## config.mk

```make
export PLATFORM = ihp-sg13g2
export DESIGN_NAME = mult_share_arb
export DESIGN_NICKNAME = d
export VERILOG_FILES = /design/src/rtl/mult_share_arb_pkg.sv /design/src/rtl/array_mult_8bit.sv /design/src/rtl/rr_pick.sv /design/src/rtl/mult_share_arb.sv
export SDC_FILE = /design/constraint.sdc
export NUM_CORES = 1
export LEC_CHECK = 0
export BUFFER_PORTS_ARGS = -buffer_cell sg13g2_buf_4
export CORE_ASPECT_RATIO = 1.1
export CORE_MARGIN = 18
export CORE_UTILIZATION = 59
export CTS_BUF_LIST = sg13g2_buf_8
export CTS_CLUSTER_SIZE = 6
export DETAILED_ROUTE_END_ITERATION = 12
export PLACE_DENSITY = 0.91
export RECOVER_POWER = 100
export SKIP_LAST_GASP = 1
export SYNTH_ARGS = -nofsm -noshare
export SYNTH_HDL_FRONTEND = slang
export SYNTH_SLANG_ARGS = --single-unit
```

## constraint.sdc

```tcl
create_clock -name clk -period 2.85 [get_ports clk]
set_input_delay 0.4275 -clock clk [delete_from_list [all_inputs] [get_ports clk]]
set_output_delay 0.4275 -clock clk [all_outputs]
set_load 0.005 [all_outputs]
```

## src/rtl/mult_share_arb_pkg.sv

```systemverilog
// mult_share_arb_pkg: shared state encoding and datapath widths for the multiplier arbiter
package mult_share_arb_pkg;
  localparam int OPW = 8;
  localparam int PRODW = 16;
  localparam logic [PRODW-1:0] CNT_MAX = 16'hFFFF;
  typedef enum logic [1:0] {IDLE, CALC, RESP} state_e;
endpackage

```

## src/rtl/array_mult_8bit.sv

```systemverilog
// array_mult_8bit: combinational unsigned 8x8 shift-add array multiplier
module array_mult_8bit (
  input  logic [7:0]  a,
  input  logic [7:0]  b,
  output logic [15:0] prod
);
  always_comb begin
    prod = '0;
    for (int i = 0; i < 8; i++) prod = prod + (b[i] ? ({8'd0, a} << i) : 16'd0);
  end
endmodule

```

## src/rtl/rr_pick.sv

```systemverilog
// rr_pick: round-robin priority picker, searching upward from last+1 modulo N
module rr_pick #(
  parameter int N  = 4,
  parameter int IW = 2
) (
  input  logic [N-1:0]  req,
  input  logic [IW-1:0] last,
  output logic [N-1:0]  gnt,
  output logic [IW-1:0] idx
);
  logic [IW-1:0] cand;
  logic found;
  always_comb begin
    gnt = '0;
    idx = '0;
    found = 1'b0;
    cand = '0;
    for (int i = 1; i <= N; i++) begin
      cand = IW'((int'(last) + i) % N);
      if (!found && req[cand]) begin
        gnt[cand] = 1'b1;
        idx = cand;
        found = 1'b1;
      end
    end
  end
endmodule

```

## src/rtl/mult_share_arb.sv

```systemverilog
// mult_share_arb: round-robin sequencer sharing one 8x8 multiplier among NREQ requesters
module mult_share_arb
  import mult_share_arb_pkg::*;
#(
  parameter int NREQ = 4,
  parameter int IDW  = (NREQ > 1) ? $clog2(NREQ) : 1
) (
  input  logic                 clk,
  input  logic                 rst,
  input  logic [NREQ-1:0]      req_valid,
  output logic [NREQ-1:0]      req_ready,
  input  logic [NREQ*OPW-1:0]  req_a,
  input  logic [NREQ*OPW-1:0]  req_b,
  output logic                 resp_valid,
  input  logic                 resp_ready,
  output logic [PRODW-1:0]     resp_prod,
  output logic [IDW-1:0]       resp_id,
  output logic                 busy,
  output logic [15:0]          op_count
);
  state_e state_q, state_d;
  logic [OPW-1:0] a_q, b_q;
  logic [IDW-1:0] id_q, last_q, gnt_idx;
  logic [PRODW-1:0] prod_q, mult_prod, cnt_q;
  logic [NREQ-1:0] gnt;
  logic take, done;

  rr_pick #(.N(NREQ), .IW(IDW)) u_pick (.req(req_valid), .last(last_q), .gnt(gnt), .idx(gnt_idx));
  array_mult_8bit u_mult (.a(a_q), .b(b_q), .prod(mult_prod));

  always_comb begin
    take = (state_q == IDLE) && |req_valid;
    done = (state_q == RESP) && resp_ready;
    req_ready = (state_q == IDLE) ? gnt : '0;
    state_d = (state_q == IDLE) ? (take ? CALC : IDLE) :
              (state_q == CALC) ? RESP : (done ? IDLE : RESP);
  end

  always_ff @(posedge clk or posedge rst) begin
    if (rst) begin
      state_q <= IDLE;
      a_q <= '0;
      b_q <= '0;
      id_q <= '0;
      last_q <= IDW'(NREQ - 1);
      prod_q <= '0;
      cnt_q <= '0;
    end else begin
      state_q <= state_d;
      if (take) begin
        a_q <= req_a[gnt_idx*OPW +: OPW];
        b_q <= req_b[gnt_idx*OPW +: OPW];
        id_q <= gnt_idx;
        last_q <= gnt_idx;
      end
      if (state_q == CALC) prod_q <= mult_prod;
      if (done && cnt_q != CNT_MAX) cnt_q <= cnt_q + 16'd1;
    end
  end

  assign resp_valid = (state_q == RESP);
  assign busy = (state_q != IDLE);
  assign resp_prod = prod_q;
  assign resp_id = id_q;
  assign op_count = cnt_q;
endmodule
```

==> impl_metrics.yaml, run 1 <==
timing:
  tightest_slew_ns: 0.571
  drv_fanout: 0
  finalSetupViolCount: 0
  period_minus_slack_ns: 2.69
  drv_slew: 0
  relSlewSlack_pct: 77.2
  finalHoldViolCount: 0
  fmax_ghz: 0.372
  skew_ns: 0.00382
  fin_crit_sh_pct: 94.2
die:
  io_pins: 111
  rows: 35
  core_region_area_mm2: 0.0159
  tap_cells: 0
  dieArea_mm2: 0.0266
  die_y_um: 169
  die_x_um: 157
  start_util_pct: 59.7
place:
  dp_hpwl_um: 16200
  portBuffers: 110
  gp_congestion: 0.610
  placed_cells: 800
detailed_routing:
  routedWlPerCell_um: 24.0
  first_iter_violations: 306
  drt_first_pass_iters: 4
  via_per_inst: 6.37
  ant_nets: 0
  routed_wl_um: 20200
  vias: 5352
  drc: 0
yosys:
  synth_comb_area_leader: "simple AND/OR/NAND/NOR gates"
  synthSimpleGateAreaFrac_pct: 25.0
  synth_xor_area_share_pct: 15.4
  synth.avg_cell_area_um2: 14.0
  syn_inst: 680
  muxShareOfSynthArea_pct: 9.26
  synth-compound-area-share_pct: 14.8
  syn_nets: 751
  synth.distinct_cells: 34
  ys_ff_latch: 54
  syn-cell-area_mm2: 0.00952
  synth_ff_type: "dfrbpq_1"
  ys_warn_count: 1
  seq_area_frac_synth_pct: 27.8
layout:
  instances_no_fill: 840
  num_antenna_cells: 0
  final_common_cell: "nand2_1"
  nets: 911
  syn2layout_area_growth_pct: 20.0
  fill_cells: 683
  drive_gt1_share_pct: 13.6
  final_cell_mix: "nand2_1 (113), xnor2_1 (76), buf_1 (74), o21ai_1 (70), buf_4 (68)"
setup_path:
  critPathMaxFanout: 7
  reg2reg_depth: 18
  cp.arrival_ns: 2.74
  slowest_stage: "dfrbpq_1"
  worstPathRequired_ns: 2.91
  cp_cell_sequence: "buf_2 > and2_1 > nand3_1 > o21ai_1 > buf_2 > a21oi_2 > or2_1 > xnor2_1 > xnor2_1 > o21ai_1 > a21oi_1 > nor3_2 > o21ai_1 > o21ai_1 > nand4_1 > nand2_1 > xnor2_1 > o21ai_1"
  cp_common_cell: "o21ai_1"
  start_kind: "flip-flop"
  worstSetupPathType: "reg2reg"
  endpoint_kind: "flip-flop"
  max_stage_delay_ns: 0.22
global_route:
  overflow: 0
  grt_max_degree: 9
  grt_pass1_wl_um: 31300
  grt_usage_pct: 10.1
  antenna_found_initial: 0
  grt_pass1_vias: 5042
worst_hold_path:
  hold_depth: 2
  worstHoldPathType: "reg2reg"
clocking:
  cts.clk_slew.worst_paths_ns: 0.03
  clock_latency_ns: 0.18
  numCtsBuffers: 9
  cts_tree: "built"
  cts.sinks: 54
  cts_root_buf: "buf_8"
  ctsHtreeMaxLevel: 3
  clockBufferDepth: 2
run_status:
  status: "complete, no violations"
job:
  max-cap-violations: 0
-- path summary, 6_finish.rpt --
| check | endpoint | from | slack, ns |
|---|---|---|---|
| min in group asynchronous | state_q[1] | rst | 0.72 |
| min | resp_prod[11] | resp_prod[11] | 0.28 |
| max | resp_prod[14] | a_q[0] | 0.16 |
| max in group asynchronous | resp_prod[12] | rst | 1.40 |
| max reg2reg | resp_prod[14] | a_q[0] | 0.16 |
| min reg2reg | resp_prod[11] | resp_prod[11] | 0.28 |
-- registers in the layout, indices dropped and copies added, names as in the netlist --
name       cells
resp_prod     16
b_q            8
a_q            8
state_q        2
op_count      16
last_q         2
resp_id        2
-- through the flow --
| step | TNS [ns] | hold slack (ns) | worst slack (ns) | cell area (um2) | util, % |
|---|---|---|---|---|---|
| CTS | 0 | 0.287 | 0.0942 | 11200 | 70.0 |
| global route | -0.124 | 0.291 | -0.0558 | 11400 | 71.7 |
| finish | 0 | 0.275 | 0.164 | 11400 | 71.7 |
| detailed placement | 0 | 0.278 | 0.106 | 10900 | 68.6 |
| floorplan | 0 | 0.270 | 0.583 | 9520 | - |
| global placement | 0 | 0.275 | 0.253 | 10900 | 68.6 |
-- cells in the mapped netlist (15+ instances only) --
master      n  area (um2)
nor2_1     43         312
buf_1      21         152
nand2b_1   16         145
nand2_1   116         842
inv_1      21         114
xnor2_1    76        1100
xor2_1     25         363
nand3_1    18         163
mux2_1     15         272
or2_1      17         154
o21ai_1    70         635
mux4_1     16         610
a21oi_1    39         354
dfrbpq_1   54        2650
-- logic make-up after synthesis --
group | count (synthesis)
AND/OR/NAND/NOR | 281
AO/OA/AOI/OAI | 143
XOR/XNOR | 101
buffers and inverters | 70
flip-flops | 54
multiplexers | 31
-- cell type report --
type / instances / area, um2 / area share (%)
inverters: 22 / 122 / 1.06
repair buffers: 197 / 2270 / 19.8
flip-flops and latches: 54 / 2660 / 23.3
clock inverters: 2 / 10.9 / 0.0953
multi-input cells: 556 / 6160 / 53.9
clock buffers: 9 / 212 / 1.86
-- per-layer routing --
layer	vias to the layer above	global-route usage (%)	wire, um
Metal1	2690	-	-
Metal2	2386	25.5	10000
Metal3	274	15.5	8750
Metal4	2	0.237	1360
Metal5	-	0	9
-- critical path, delay by kind of cell, from the launching register on --
kind                      cells  cell delay, ns
DFF                           1            0.22
AOI/OAI and AO/OA             7            0.84
xor gates and xnor gates      3            0.39
buffers and inverters         2            0.27
and+or+nand+nor               6            0.84
-- timing repair --
item / 4_1_cts / 5_1_grt
hold buffers: 0 / 0
setup buffers: 0 / 29
endpoints found under the setup margin: 0 / 4
gates resized for setup: 0 / 24
Power of run 1 is not shown: default switching activity piles up to over one toggle a cycle in this logic, so the estimate is an artifact.
==> run 2: changes to the inputs <==
--- a/config.mk
+++ b/config.mk
@@ -5,7 +5,7 @@
 export SDC_FILE = /design/constraint.sdc
 export NUM_CORES = 1
 export LEC_CHECK = 0
-export BUFFER_PORTS_ARGS = -buffer_cell sg13g2_buf_4
+export BUFFER_PORTS_ARGS = -buffer_cell sg13g2_buf_2
 export CORE_ASPECT_RATIO = 1.1
 export CORE_MARGIN = 18
 export CORE_UTILIZATION = 59
==> run 2 against run 1 <==
Against the previous run:
- cell count down 1.7%
- core utilization fell by 5.0 points
- clock skew down 0.00060 ns
- non-clock buffer count is 14 lower
- maximum frequency fell by 2.0%
- largest cell class unchanged
==> impl_metrics.yaml, run 2 (same netlist as run 1, synthesis figures left out) <==
clocking:
  cts_tree: "built"
  numCtsBuffers: 9
  cts_root_buf: "buf_8"
  clockBufferDepth: 2
  clock_latency_ns: 0.18
  cts.clk_slew.worst_paths_ns: 0.03
  ctsHtreeMaxLevel: 3
  cts.sinks: 54
setup_path:
  endpoint_kind: "flip-flop"
  cp.arrival_ns: 2.79
  reg2reg_slack_ns: 0.11
  worstReg2RegEnd: "resp_prod[12]"
  start_kind: "flip-flop"
  setup.worst_path.start: "a_q[3]"
  reg2reg_from: "a_q[3]"
  reg2reg_depth: 19
  endpoint: "resp_prod[12]"
  critPathMaxFanout: 6
  worstSetupPathType: "reg2reg"
  worstPathRequired_ns: 2.90
timing:
  tightest_slew_ns: 0.397
  period_minus_slack_ns: 2.74
  drv_fanout: 0
  finalSetupViolCount: 0
  finalHoldViolCount: 0
  relSlewSlack_pct: 84.2
  drv_slew: 0
  fmax_ghz: 0.365
  fin_crit_sh_pct: 96.1
  skew_ns: 0.00323
  fin_tns_setup_ns: 0
die:
  dieArea_mm2: 0.0266
  die_x_um: 157
  start_util_pct: 59.7
  tap_cells: 0
  io_pins: 111
  core_region_area_mm2: 0.0159
  die_y_um: 169
  rows: 35
layout:
  syn2layout_area_growth_pct: 11.7
  drive_gt1_share_pct: 13.1
  finalCoreUtilization_pct: 66.7
  final_cell_mix: "nand2_1 (116), buf_1 (102), buf_2 (79), xnor2_1 (76), o21ai_1 (70)"
  nets: 897
  fill_cells: 783
  num_antenna_cells: 0
  final_common_cell: "nand2_1"
detailed_routing:
  drt_first_pass_iters: 4
  first_iter_violations: 353
  vias: 5267
  ant_nets: 0
  via_per_inst: 6.38
  drc: 0
  routedWlPerCell_um: 23.9
  routed_wl_um: 19700
run_status:
  status: "complete, no violations"
worst_hold_path:
  worstHoldPathType: "reg2reg"
place:
  dp_hpwl_um: 16100
  portBuffers: 110
  gp_congestion: 0.599
global_route:
  grt_pass1_wl_um: 31000
  antenna_found_initial: 0
  grt_max_degree: 9
  grt_pass1_vias: 5007
  overflow: 0
  grt_usage_pct: 9.83
job:
  max-cap-violations: 0
run 2: cell count changes in the layout (fill, tap and decap cells not counted), sizes merged:
cell         delta
buf            +28
dlygate4sd2    -42
run 2: how the worst min path moves through the flow:
| stage | slack, ns | startpoint | cells past startpoint | to |
|---|---|---|---|---|
| after floorplan | 0.27 | resp_prod[11] | 2 | resp_prod[11] |
| after global placement | 0.27 | resp_prod[8] | 2 | resp_prod[8] |
| after detailed placement | 0.28 | resp_prod[4] | 2 | resp_prod[4] |
| after CTS | 0.29 | resp_prod[9] | 2 | resp_prod[9] |
| after global routing | 0.29 | resp_prod[1] | 2 | resp_prod[1] |
| final | 0.28 | resp_prod[1] | 2 | resp_prod[1] |
run 2: repair_timing:
item                                   CTS  global route
hold buffers                             0             0
endpoints found under the hold margin    0             0
resized for setup                        0            19
setup endpoints to repair                0             4
setup buffers                            0            20
run 2: through the flow:
step                      hold WS [ns]  instance area, um2  setup WS, ns  std cells
final                            0.280               10600         0.111        826
after global routing             0.292               10600       -0.0904        826
after CTS                        0.285               10500        0.0846        806
after detailed placement         0.276               10300        0.0977        795
after global placement           0.271               10300         0.239        795
after floorplan                  0.270                9520         0.583        680
run 2: worst max-delay path, cell delays in order (launching register included):
cell	delay, ns
dfrbpq_1	0.24
buf_2	0.14
nand2_2	0.06
xnor2_1	0.11
xnor2_1	0.25
xnor2_1	0.16
xnor2_1	0.17
xnor2_1	0.19
o21ai_1	0.16
buf_1	0.11
a21oi_2	0.07
nor4_2	0.15
nor3_2	0.07
o21ai_1	0.16
buf_1	0.13
a21oi_1	0.07
nor2_1	0.08
o21ai_1	0.08
xnor2_1	0.12
o21ai_1	0.09
run 2: area by class of cell:
cell class                 instances  area, um2  area share, %
clock buffer                       9        212           2.00
clock inverter                     2       10.9          0.102
inverter                          22        122           1.14
multi-input combinational        556       6150           57.8
sequential                        54       2650           25.0
timing repair buffer             183       1490           14.0
run 2: metal layers:
layer / wire, um / vias to the layer above / track usage (%)
Metal5: 0 / - / 0
Metal4: 1300 / 0 / 0.0847
Metal3: 8480 / 261 / 14.8
Metal2: 9940 / 2348 / 25.5
Metal1: - / 2658 / -
Power of run 2 is left out for the same reason.
